[config.mk]
export PLATFORM = ihp-sg13g2
export DESIGN_NAME = agc_gain_update
export DESIGN_NICKNAME = d
export VERILOG_FILES = /design/src/rtl/agc_pkg.sv /design/src/rtl/agc_level_sat.sv /design/src/rtl/agc_gain_update.sv
export SDC_FILE = /design/constraint.sdc
export NUM_CORES = 1
export LEC_CHECK = 0
export ABC_AREA = 1
export BUFFER_PORTS_ARGS = -buffer_cell sg13g2_buf_2
export CAP_MARGIN = 15
export CORE_MARGIN = 18
export CORE_UTILIZATION = 40
export CTS_CLUSTER_SIZE = 4
export DETAILED_ROUTE_END_ITERATION = 8
export SLEW_MARGIN = 20
export SYNTH_ARGS = -nofsm -noshare
export SYNTH_HDL_FRONTEND = slang
export SYNTH_SLANG_ARGS = --single-unit
[constraint.sdc]
create_clock -name clk -period 3.1 [get_ports clk]
set_input_delay 0.155 -clock clk [delete_from_list [all_inputs] [get_ports clk]]
set_output_delay 0.155 -clock clk [all_outputs]
set_load 0.1 [all_outputs]
[src/rtl/agc_pkg.sv]
// Shared constants and state encoding for the AGC gain-update path.
package agc_pkg;

  // Q-format bookkeeping: level arrives as Q.32, is worked on as Q.18,
  // gain is unsigned Q2.16.
  localparam int Q_LEVEL_FRAC = 32;
  localparam int Q_WORK_FRAC  = 18;
  localparam int Q_GAIN_FRAC  = 16;
  localparam int FRAC_SHIFT   = Q_LEVEL_FRAC - Q_WORK_FRAC;

  localparam int GAIN_UNITY   = 65536;

  localparam int AGC_IWIDTH       = 48;
  localparam int AGC_LWIDTH       = 27;
  localparam int AGC_GWIDTH       = 18;
  localparam int AGC_TARGET       = 65536;
  localparam int AGC_DEADBAND     = 256;
  localparam int AGC_ATTACK_SHIFT = 2;
  localparam int AGC_DECAY_SHIFT  = 6;
  localparam int AGC_HOLD_LEN     = 16;
  localparam int AGC_GAIN_INIT    = GAIN_UNITY;
  localparam int AGC_GAIN_MIN     = 1024;
  localparam int AGC_GAIN_MAX     = 262143;

  typedef enum logic [2:0] {
    AGC_IDLE   = 3'd0,
    AGC_LOCK   = 3'd1,
    AGC_ATTACK = 3'd2,
    AGC_HOLD   = 3'd3,
    AGC_DECAY  = 3'd4
  } agc_state_e;

endpackage

[src/rtl/agc_level_sat.sv]
// First pipeline stage: rescale the averaged level to Q.18, saturate it to
// the non-negative working range and register the error against target.
module agc_level_sat
  import agc_pkg::*;
#(
  parameter int IWIDTH     = AGC_IWIDTH,
  parameter int FSHIFT     = FRAC_SHIFT,
  parameter int LWIDTH     = AGC_LWIDTH,
  parameter int TARGET     = AGC_TARGET
) (
  input  logic                     clk,
  input  logic                     reset,
  input  logic [IWIDTH-1:0]        ema_level,
  input  logic                     ema_valid,
  input  logic                     freeze,
  output logic signed [LWIDTH:0]   err,
  output logic                     err_valid,
  output logic                     err_freeze
);

  localparam logic signed [LWIDTH:0] TARGET_W = (LWIDTH+1)'(TARGET);

  logic signed [IWIDTH-1:0] shifted;
  logic [LWIDTH-1:0]        level;
  logic signed [LWIDTH:0]   err_next;

  // Shift to Q.18, clamp negatives to zero and oversize values to full scale.
  always_comb begin
    shifted = $signed(ema_level) >>> FSHIFT;
    if (shifted[IWIDTH-1]) begin
      level = '0;
    end else if (|shifted[IWIDTH-1:LWIDTH]) begin
      level = '1;
    end else begin
      level = shifted[LWIDTH-1:0];
    end
    err_next = TARGET_W - $signed({1'b0, level});
  end

  // Register the error; freeze travels with its sample so it applies to that update.
  always_ff @(posedge clk) begin
    if (reset) begin
      err        <= '0;
      err_valid  <= 1'b0;
      err_freeze <= 1'b0;
    end else begin
      err_valid <= ema_valid;
      if (ema_valid) begin
        err        <= err_next;
        err_freeze <= freeze;
      end
    end
  end

endmodule

[src/rtl/agc_gain_update.sv]
// AGC gain update: attack/hold/decay control of the multiplier gain word.
//
// state  | meaning
// IDLE   | no update since reset
// LOCK   | error inside deadband, gain held
// ATTACK | level above target, gain stepped down, hold reloaded
// HOLD   | level below target but still inside post-attack hold
// DECAY  | level below target, gain stepped up slowly
module agc_gain_update
  import agc_pkg::*;
#(
  parameter int IWIDTH       = AGC_IWIDTH,
  parameter int FSHIFT       = FRAC_SHIFT,
  parameter int LWIDTH       = AGC_LWIDTH,
  parameter int GWIDTH       = AGC_GWIDTH,
  parameter int TARGET       = AGC_TARGET,
  parameter int DEADBAND     = AGC_DEADBAND,
  parameter int ATTACK_SHIFT = AGC_ATTACK_SHIFT,
  parameter int DECAY_SHIFT  = AGC_DECAY_SHIFT,
  parameter int HOLD_LEN     = AGC_HOLD_LEN,
  parameter int GAIN_INIT    = AGC_GAIN_INIT,
  parameter int GAIN_MIN     = AGC_GAIN_MIN,
  parameter int GAIN_MAX     = AGC_GAIN_MAX
) (
  input  logic              clk,
  input  logic              reset,
  input  logic [IWIDTH-1:0] ema_level,
  input  logic              ema_valid,
  input  logic              freeze,
  output logic [GWIDTH-1:0] gain_out,
  output logic              gain_valid,
  output logic [2:0]        agc_state
);

  localparam int SWIDTH = GWIDTH + LWIDTH + 2;
  localparam int HWIDTH = $clog2(HOLD_LEN + 1);

  localparam logic signed [LWIDTH:0]   DB_P   = (LWIDTH+1)'(DEADBAND);
  localparam logic signed [LWIDTH:0]   DB_N   = -DB_P;
  localparam logic signed [SWIDTH-1:0] GMIN_S = SWIDTH'(GAIN_MIN);
  localparam logic signed [SWIDTH-1:0] GMAX_S = SWIDTH'(GAIN_MAX);

  logic signed [LWIDTH:0]   err;
  logic                     err_valid;
  logic                     err_freeze;

  agc_state_e               state_q, state_d;
  logic [GWIDTH-1:0]        gain_q, gain_d;
  logic [HWIDTH-1:0]        hold_q, hold_d;
  logic                     gvalid_q;
  logic signed [LWIDTH:0]   step;
  logic signed [SWIDTH-1:0] sum;
  logic                     do_step;

  agc_level_sat #(
    .IWIDTH (IWIDTH),
    .FSHIFT (FSHIFT),
    .LWIDTH (LWIDTH),
    .TARGET (TARGET)
  ) u_level_sat (
    .clk        (clk),
    .reset      (reset),
    .ema_level  (ema_level),
    .ema_valid  (ema_valid),
    .freeze     (freeze),
    .err        (err),
    .err_valid  (err_valid),
    .err_freeze (err_freeze)
  );

  // Decide the next state, hold count and gain from the registered error.
  always_comb begin
    state_d = state_q;
    hold_d  = hold_q;
    step    = '0;
    do_step = 1'b0;
    if (err_valid && !err_freeze) begin
      if (err >= DB_N && err <= DB_P) begin
        state_d = AGC_LOCK;
      end else if (err < DB_N) begin
        state_d = AGC_ATTACK;
        step    = err >>> ATTACK_SHIFT;
        do_step = 1'b1;
        hold_d  = HWIDTH'(HOLD_LEN);
      end else if (hold_q != '0) begin
        state_d = AGC_HOLD;
        hold_d  = hold_q - HWIDTH'(1);
      end else begin
        state_d = AGC_DECAY;
        step    = err >>> DECAY_SHIFT;
        do_step = 1'b1;
      end
    end

    // Wide signed sum so neither a large step nor the clamp can wrap.
    sum = $signed({{(SWIDTH-GWIDTH){1'b0}}, gain_q})
        + $signed({{(SWIDTH-LWIDTH-1){step[LWIDTH]}}, step});
    gain_d = gain_q;
    if (do_step) begin
      if (sum < GMIN_S) begin
        gain_d = GWIDTH'(GAIN_MIN);
      end else if (sum > GMAX_S) begin
        gain_d = GWIDTH'(GAIN_MAX);
      end else begin
        gain_d = sum[GWIDTH-1:0];
      end
    end
  end

  // State, hold counter, gain and refresh strobe registers.
  always_ff @(posedge clk) begin
    if (reset) begin
      state_q  <= AGC_IDLE;
      hold_q   <= '0;
      gain_q   <= GWIDTH'(GAIN_INIT);
      gvalid_q <= 1'b0;
    end else begin
      state_q  <= state_d;
      hold_q   <= hold_d;
      gain_q   <= gain_d;
      gvalid_q <= err_valid;
    end
  end

  assign gain_out   = gain_q;
  assign gain_valid = gvalid_q;
  assign agc_state  = state_q;

endmodule

==> impl_results.md, run 1 <==
* Status: finished with violations
* Failing checks: fanout limit, setup timing
* Via count at approximately 4.7k
* Port bufs at 59
* Register area at roughly 0.0028 mm^2
* Worst path most repeated cell: buf_1
* Worst path max stage delay at approximately 210 ps
* N_taps at 0
* Share of the synthesized area in the top cell type at 0.361
* Vias/cell at ~5.5
* Yosys top cell by area: dfrbpq_1
* Synth top area cells: dfrbpq_1 (36%), nand2_1 (9.0%), o21ai_1 (8.4%)
* Global route overflow at 0
* Multi-input gate area at roughly 0.0045 mm^2
* Register bit total from synthesis at between 50 and 60
* Maximum fanout along the worst path at 5
* Final worst-path cycle share at 1.03
* Metal3 WL post-DR at about 7500 um
* VDD IR max at around 0.0032 V
* Metal4 Use GR at 0.000739
* CP required at ~3300 ps
* R2r endpoint: gain_out[6]
* ANT nets after route at 0
* Setup ws final at -98.7 ps
* Sink Count at between 50 and 60
* First-pass iteration count of the detailed router at 5
* Initial antenna violation count at 0
* FF-to-FF setup slack at -100 ps
* Clk Latency, worst-skew pair at ~300 ps
* Core ar. at around 0.019 mm^2
* Pre-CTS setup slack at -9.81 ps
* Total CTS buffers at 17
* Reg2Reg Depth at 36
* Final Skew at roughly 9.2 ps
* Nets at 899
* Die ar. at approximately 0.031 mm^2
* Area delta synth->final at 34.5%
* Clock transition at the registers of the reported paths at roughly 30 ps
* Global-route wire length before repair at 25,000 um
* Hold Crit Endpoint: u_level_sat.err_freeze
* Metal4 routed WL at slightly above 1000 um
* Clock Tree Buf Depth at 2
* Rows at 36
* Io pins at 74
* Antenna Cells at 0
* CTS tree: built
* Grt peak-use layer: Metal2
* Worst setup EP type: flop
* Highest Clock Rate at roughly 0.31 GHz
* WHS Path Cells at 3
* Chip Width at between 150 and 200 um
* Hold Vio Cnt, Final at 0
* WL Metal2 at 8920 um
* Max-fanout violation count at 1
* Placed Instances at ~750
* Vias in the first global route at approximately 4.3k
* Final GP Congestion at roughly 0.55
* Power per Cell Area at between 200 and 250 mW/mm^2
* Hold Crit Class: primary input to flop
* Post-route insts no fill at between 800 and 900
* Lkg Pwr at 584 nW
* Synth Area per Inst at approximately 13 um^2
* Chip Height at 175 um
* Ratio of cells with drive above 1 in the final layout at 0.202
* Ys Warns at 1
* Area of the mapped netlist at 0.00774 mm^2
* Max Slew Vio Count at 0
* Initial Util at 0.410
* Max H-tree Level at 4
* Crit path DAT at 3370 ps
* Metal2 Resource Use GR at 0.174
* Yosys cell types at 31
* CP startpoint kind: flop
* Final HPWL DP at approximately 12,000 um
* Slew HR at 0.898
* Largest net degree at the start of global routing at 17
* Final Util at 0.552
* Root Buffer: buf_8
* DRC Markers at 0
* Post-synthesis cell count at 614
* Gr usage total at 0.0701
* GR Layer Usage Metal3 at 0.113
* Final WL at approximately 17,000 um
* Min Clock Period, post-route at approximately 3200 ps
* Filler instances at around 1.1k
* WS Path Type: flop to flop
* R2r startpoint: u_level_sat.err[13]
* Drt wl/cell at ~20 um
* DRT iter0 DRCs at between 200 and 300
* Min-Delay Startpoint: freeze
* Sequential fraction of the synthesis area at 0.361
* Max Cap Viol at 0
* Worst Max-Slew Pin Slew at approximately 260 ps
* Endpoints failing setup at 1
* Worst path slowest cell: dfrbpq_2
[Yosys cell counts, drive strengths merged]
library cell / n
nor4: 4
nand3b: 3
nor3: 5
or3: 1
xor2: 10
nand4: 2
nand2: 115
o21ai: 72
or2: 1
tiehi: 1
dfrbpq: 57
nor2b: 22
nand2b: 29
inv: 51
nor2: 63
a22oi: 18
xnor2: 20
buf: 27
nand3: 41
a21oi: 72
[worst max-delay path, delay by kind of cell (launching register included)]
kind | cells | cell delay [ps]
buf+inv | 19 | 1440
simple gates | 14 | 1170
compound gates | 3 | 280
flops | 1 | 210
[repair_timing]
| action | CTS | global route |
|---|---|---|
| endpoints found under the setup margin | 13 | 18 |
| pin swaps | 0 | 20 |
| setup buffers | 2 | 75 |
| gates resized for setup | 2 | 53 |
| hold buffers | 0 | 0 |
[registers in the layout, summed over array words and instances, names as in the netlist]
name and count:
gain_valid 1, u_level_sat.err 28, hold_q 5, agc_state 3, u_level_sat.err_freeze 1, u_level_sat.err_valid 1, gain_out 18
[metrics by stage]
| step | total power, mW | area [um^2] | TNS [ps] | hold slack, ps |
|---|---|---|---|---|
| after global placement | 1.46 | 8820 | 0 | 271 |
| after detailed placement | 1.47 | 8820 | -55.9 | 262 |
| after CTS | 2.55 | 9630 | 0 | 27.4 |
| after floorplan | 1.37 | 8150 | 0 | 249 |
| final | 2.58 | 10400 | -98.7 | 32.0 |
| after global routing | 2.67 | 10400 | -3030 | 23.6 |
[worst max-delay path by stage]
| stage | startpoint | to | cells after the start |
|---|---|---|---|
| final | u_level_sat.err[13] | gain_out[6] | 36 |
| after global routing | u_level_sat.err[19] | gain_out[6] | 37 |
| after CTS | u_level_sat.err[11] | gain_out[2] | 32 |
| after detailed placement | u_level_sat.err[11] | gain_out[7] | 29 |
| after global placement | u_level_sat.err[11] | gain_out[2] | 29 |
| after floorplan | ema_level[42] | u_level_sat.err[26] | 31 |
[where the power goes]
| group | switching [mW] | internal (mW) |
|---|---|---|
| clock network | 0.296 | 0.778 |
| registers | 0.0254 | 1.06 |
| logic | 0.272 | 0.145 |
| total | 0.594 | 1.98 |
[cell usage in the layout, fill, tap and decap left out, types with 20 or more instances in the layout]
master      n
dfrbpq_1   46
nor2_1     52
xnor2_1    20
o21ai_1    72
tiehi      57
nand2_2    32
inv_1      51
nand2b_1   28
buf_1     110
nand3_1    41
buf_2      65
nand2_1    83
a21oi_1    66
[final cells by class]
type / count / area share
inverter: 51 / 0.0289
tie: 57 / 0.0397
multi-input combinational: 478 / 0.431
timing repair buffer: 185 / 0.154
clock buffer: 17 / 0.0720
sequential: 57 / 0.270
clock inverter: 7 / 0.00366
[routing by layer]
layer,vias up,share of wire
Metal1,2502,-
Metal2,2045,0.51
Metal3,163,0.43
Metal4,2,0.058
Metal5,-,0.00080
[logic make-up (layout without fill, tap and decap cells)]
kind of cell / count (synthesis) / in the layout / share of synthesized area
AO/OA/AOI/OAI: 162 / 162 / 0.198
XOR/XNOR: 30 / 30 / 0.0563
buffers and inverters: 78 / 260 / 0.0701
flip-flops: 57 / 57 / 0.361
other: 1 / 57 / 0.000938
AND/OR/NAND/NOR: 286 / 286 / 0.314
Note: power is estimated with default switching activity, not from simulation.
==> run 2, diff against run 1 <==
--- a/config.mk
+++ b/config.mk
@@ -10,6 +10,7 @@
 export CAP_MARGIN = 15
 export CORE_MARGIN = 18
 export CORE_UTILIZATION = 40
+export CTS_BUF_LIST = sg13g2_buf_8
 export CTS_CLUSTER_SIZE = 4
 export DETAILED_ROUTE_END_ITERATION = 8
 export SLEW_MARGIN = 20
==> run 2 against run 1 <==
Largest cell class unchanged. Critical path type unchanged. First-iteration DRC count decreased by 7.8%. Sequential share of layout area up 0.53 points. The run ends with fanout limit unresolved. Sequential power is essentially flat. Wire length grew 0.80%.
==> impl_results.md, run 2 (same netlist as run 1, synthesis figures left out) <==
* Worst Max-Slew Pin Slew at 251 ps (-5.78 ps)
* VDD IR max at 0.00594 V (+85%)
* Final worst-path cycle share at 0.998 (-0.0341)
* Largest net degree at the start of global routing at 17 (unchanged)
* N_taps at 0 (unchanged)
* Most common cell after layout, fill and taps aside: buf_1
* Final HPWL DP at 12,500 um (unchanged)
* Vias/cell at 5.47 (-1.2%)
* Highest Clock Rate at 0.323 GHz (+3.4%)
* Worst path slowest cell: dfrbpq_2
* Register area at 0.00281 mm^2 (about the same)
* Maximum fanout along the worst path at 5 (unchanged)
* Sink Count at 57 (unchanged)
* Design area at 0.0102 mm^2 (-1.9%)
* CP startpoint kind: flop
* Commonest cells after routing, fill and taps aside: buf_1 (140), nand2_1 (82), o21ai_1 (72)
* First-pass iteration count of the detailed router at 4 (-1)
* Final Skew at 11.8 ps (+2.64 ps)
* Worst path most repeated cell: buf_1
* RSZ-0062 raised after global routing: true
* Global route overflow at 0 (unchanged)
* Io pins at 74 (unchanged)
* Clock transition at the registers of the reported paths at 30 ps (about the same)
* WS Path Type: flop to flop
* Crit path DAT at 3190 ps (-180 ps)
* Max-fanout violation count at 1 (unchanged)
* Antenna Cells at 0 (unchanged)
* Min Clock Period, post-route at 3090 ps (-106 ps)
* Global-route wire length before repair at 25,100 um (about the same)
* Worst hold margin at 95.9 ps (+63.9 ps)
* CTS tree: built
* Max Slew Vio Count at 0 (unchanged)
* CP required at 3200 ps (-70 ps)
* Placed Area at 0.00882 mm^2 (unchanged)
* Chip Height at 175 um (unchanged)
* Max H-tree Level at 4 (unchanged)
* Worst path max stage delay at 210 ps (about the same)
* Ratio of cells with drive above 1 in the final layout at 0.197 (-0.00506)
* Vias in the first global route at 4,310 (+0.42%)
* Power per Cell Area at 211 mW/mm^2 (-15%)
* Hold Vio Cnt, Final at 0 (unchanged)
* Area delta synth->final at 32.0%
* Root Buffer: buf_8
* Filler instances at 1,144 (+2.1%)
* DRT iter0 DRCs at 248 (-7.8%)
* Total CTS buffers at 17 (unchanged)
* Nets at 926 (+3.0%)
* Hold Crit Class: primary input to flop
* Max FFs per register at 28 (unchanged)
* Initial antenna violation count at 0 (unchanged)
* Core ar. at 0.0189 mm^2 (unchanged)
* Chip Width at 175 um (unchanged)
* Final GP Congestion at 0.548 (unchanged)
* Slew HR at 0.900 (+0.00231)
* Worst setup EP type: flop
* Max Cap Viol at 0 (unchanged)
* DRC Markers at 0 (unchanged)
* Top reg by flops: u_level_sat.err
* Multi-input gate area at 0.00450 mm^2 (+0.20%)
* Die ar. at 0.0307 mm^2 (unchanged)
* ANT nets after route at 0 (unchanged)
* Endpoints failing setup at 0 (-1)
* Failing checks: fanout limit
* Status: finished with violations
* Lkg Pwr at 585 nW (about the same)
* Gr usage total at 0.0701 (unchanged)
* Rows at 36 (unchanged)
* Via count at 4,805 (+2.0%)
* Drt wl/cell at 19.9 um (-2.3%)
* Port bufs at 59 (unchanged)
* Clock Tree Buf Depth at 2 (unchanged)
* Clk Latency, worst-skew pair at 230 ps (-70 ps)
* Final WL at 17,500 um (+0.80%)
* Initial Util at 0.410 (unchanged)
## run 2: worst paths after layout
path / to / depth (start not counted) / slack (ps) / startpoint
worst max-delay path: gain_out[0] / 37 / 7 / u_level_sat.err[13]
worst min-delay path: u_level_sat.err_freeze / 3 / 100 / freeze
worst min register to register: gain_valid / 2 / 280 / u_level_sat.err_valid
worst max register to register: gain_out[0] / 37 / 7 / u_level_sat.err[13]
## run 2: metal layers
| layer | global-route usage | wire length, um | vias up | share of wire |
|---|---|---|---|---|
| Metal1 | - | - | 2548 | - |
| Metal2 | 0.173 | 8950 | 2083 | 0.51 |
| Metal3 | 0.114 | 7510 | 174 | 0.43 |
| Metal4 | 0.000296 | 1070 | 0 | 0.061 |
| Metal5 | 0 | 0 | - | 0 |
## run 2: power breakdown
| part | switching (mW) | internal [mW] |
|---|---|---|
| Sequential | 0.0245 | 1.06 |
| Combinational | 0.279 | 0.150 |
| Clock | 0.234 | 0.404 |
## run 2: area by class of cell
type	instances	area share
Timing Repair Buffer	212	0.171
Clock inverter	7	0.00373
Multi-Input combinational cell	478	0.440
Inverter	51	0.0297
Clock buffer	17	0.0392
Tie cell	57	0.0405
Sequential cell	57	0.275
## run 2: worst max-delay path, delay by kind of cell, from the launching register on
| kind | cells | cell delay (ps) |
|---|---|---|
| buffers and inverters | 26 | 1840 |
| AO/OA/AOI/OAI | 2 | 130 |
| flip-flops | 1 | 210 |
| AND/OR/NAND/NOR | 9 | 790 |
## run 2: what timing repair did
action | 4_1_cts | 5_1_grt
pin swaps | 0 | 17
hold buffers | 0 | 0
gates resized for setup | 1 | 53
setup buffers | 2 | 102
setup endpoints to repair | 9 | 18
## run 2: per-stage QoR
stage	setup TNS [ps]	util	worst slack [ps]	total power, mW	instances
floorplan	0	-	544	1.37	670
global placement	0	0.467	74.8	1.46	751
detailed placement	-55.9	0.467	-9.81	1.47	751
CTS	0	0.491	12.8	2.11	777
global route	-2120	0.541	-310	2.25	879
finish	0	0.541	6.87	2.15	879
==> run 3, diff against run 2 <==
==> constraint.sdc (replaced) <==
create_clock -name clk -period 2.9 [get_ports clk]
set_input_delay 0.145 -clock clk [delete_from_list [all_inputs] [get_ports clk]]
set_output_delay 0.145 -clock clk [all_outputs]
set_load 0.1 [all_outputs]
==> run 3 against run 2 <==
The flow still finishes with violations (fanout limit). Clock-buffer cell count unchanged. Fmax up 8.1%. Combinational power up 5.4%. Cell count down 5.7%. Non-clock buffer count down 50. Via count down 5.2%. Critical path depth down 5. Total power up 6.8%. Wire length down 5.5%.
==> impl_results.md, run 3 (same netlist as run 1, synthesis figures left out) <==
* Global-route wire length before repair at 25,600 um (+2.2%)
* ANT nets after route at 0 (unchanged)
* Chip Height at 175 um (unchanged)
* Gr usage total at 0.0722 (+0.00209)
* Crit path DAT at 2980 ps (-210 ps)
* Crit path from: u_level_sat.err[25]
* N_taps at 0 (unchanged)
* Worst hold margin at 87.2 ps (-8.72 ps)
* WS Path Type: flop to flop
* First-pass iteration count of the detailed router at 4 (unchanged)
* Initial Util at 0.410 (unchanged)
* Area delta synth->final at 27.9%
* Via count at 4,555 (-5.2%)
* Port bufs at 59 (unchanged)
* Global route overflow at 0 (unchanged)
* Clk Latency, worst-skew pair at 240 ps (about the same)
* Io pins at 74 (unchanged)
* Slew HR at 0.901 (+0.00126)
* Final HPWL DP at 12,900 um (+3.6%)
* Vias/cell at 5.49 (+0.51%)
* Power per Cell Area at 232 mW/mm^2 (+10%)
* Max FFs per register at 28 (unchanged)
* Ratio of cells with drive above 1 in the final layout at 0.218 (+0.0215)
* Total CTS buffers at 17 (unchanged)
* Status: finished with violations
* Multi-input gate area at 0.00457 mm^2 (+1.7%)
* Highest Clock Rate at 0.350 GHz (+8.1%)
* Final worst-path cycle share at 0.987 (-0.0112)
* DRC Markers at 0 (unchanged)
* Hold Vio Cnt, Final at 0 (unchanged)
* Die ar. at 0.0307 mm^2 (unchanged)
* Max Cap Viol at 0 (unchanged)
* R2r startpoint: u_level_sat.err[25]
* Final Skew at 18.3 ps (+6.43 ps)
* Failing checks: fanout limit
* Worst Max-Slew Pin Slew at 248 ps (-3.17 ps)
* Nets at 876 (-5.4%)
* CTS tree: built
* VDD IR max at 0.00674 V (+13%)
* Worst path most repeated cell: nand2_2
* Initial antenna violation count at 0 (unchanged)
* Vias in the first global route at 4,328 (+0.42%)
* Maximum fanout along the worst path at 7 (+2)
* Max-fanout violation count at 1 (unchanged)
* Worst path max stage delay at 180 ps (-30 ps)
* Final GP Congestion at 0.548 (unchanged)
* Chip Width at 175 um (unchanged)
* Clock Tree Buf Depth at 2 (unchanged)
* Lkg Pwr at 601 nW (+2.8%)
* Most common cell after layout, fill and taps aside: buf_1
* Min-Delay Startpoint: reset
* Rows at 36 (unchanged)
* CTS Hold Bufs at 0 (unchanged)
* Max Slew Vio Count at 0 (unchanged)
* Commonest cells after routing, fill and taps aside: buf_1 (90), o21ai_1 (72), nand2_1 (71)
* Hold Crit Class: primary input to flop
* Worst setup EP type: flop
* CP startpoint kind: flop
* Register area at 0.00280 mm^2 (-0.64%)
* Top reg by flops: u_level_sat.err
* Antenna Cells at 0 (unchanged)
* Core ar. at 0.0189 mm^2 (unchanged)
* Max H-tree Level at 4 (unchanged)
* Root Buffer: buf_8
* Drt wl/cell at 20.0 um (+0.22%)
* Final WL at 16,600 um (-5.5%)
* Sink Count at 57 (unchanged)
* Largest net degree at the start of global routing at 17 (unchanged)
* RSZ-0062 raised after global routing: true
* Final Util at 0.525 (-0.0166)
* Worst path slowest cell: dfrbpq_1
* Endpoints failing setup at 0 (unchanged)
* Clock transition at the registers of the reported paths at 30 ps (about the same)
* CP required at 3020 ps (-180 ps)
* DRT iter0 DRCs at 274 (+10%)
* Min Clock Period, post-route at 2860 ps (-232 ps)
* Filler instances at 1,167 (+2.0%)
-- run 3: what timing repair did --
item	in CTS	in global routing
setup buffers	2	31
setup endpoints to repair	7	21
pin swaps	1	31
gates resized for setup	1	55
-- run 3: final timing paths --
check | depth (start not counted) | slack, ps | end
max | 32 | 40 | gain_out[13]
min | 2 | 90 | u_level_sat.err[26]
max reg2reg | 32 | 40 | gain_out[13]
min reg2reg | 2 | 280 | gain_valid
-- run 3: critical path, delay by kind of cell (launching register included) --
family,cells,cell delay [ps]
XOR/XNOR,1,140
flip-flops,1,180
AO/OA/AOI/OAI,3,390
buffers and inverters,4,360
AND/OR/NAND/NOR,24,1680
-- run 3: layout make-up --
cell class                      instances  share of cell area
Multi-Input combinational cell        478               0.462
Timing Repair Buffer                  162               0.139
Clock buffer                           17              0.0405
Sequential cell                        57               0.282
Tie cell                               57              0.0418
Inverter                               51              0.0304
Clock inverter                          7             0.00385
-- run 3: routing by layer --
layer | part of all wire | routed length, um | track usage
Metal4 | 0.047 | 783 | 0.00251
Metal3 | 0.44 | 7330 | 0.119
Metal5 | 0 | 0 | 0
Metal2 | 0.51 | 8460 | 0.174
-- run 3: through the flow --
| step | setup WS [ps] | setup TNS, ps | power (mW) | cells | instance area, um^2 |
|---|---|---|---|---|---|
| 2_1_floorplan | 354 | 0 | 1.47 | 670 | 8150 |
| 3_3_place_gp | 104 | 0 | 1.57 | 772 | 9000 |
| 3_5_place_dp | -21.7 | -22.5 | 1.58 | 772 | 9000 |
| 4_1_cts | 22.0 | 0 | 2.28 | 798 | 9460 |
| 5_1_grt | -253 | -3740 | 2.40 | 829 | 9900 |
| 6_report | 38.8 | 0 | 2.30 | 829 | 9900 |
-- run 3: report_power, final --
group          switching (mW)  total, mW  internal [mW]
Combinational           0.298      0.451          0.153
Clock                   0.260      0.693          0.432
Sequential             0.0245       1.16           1.13
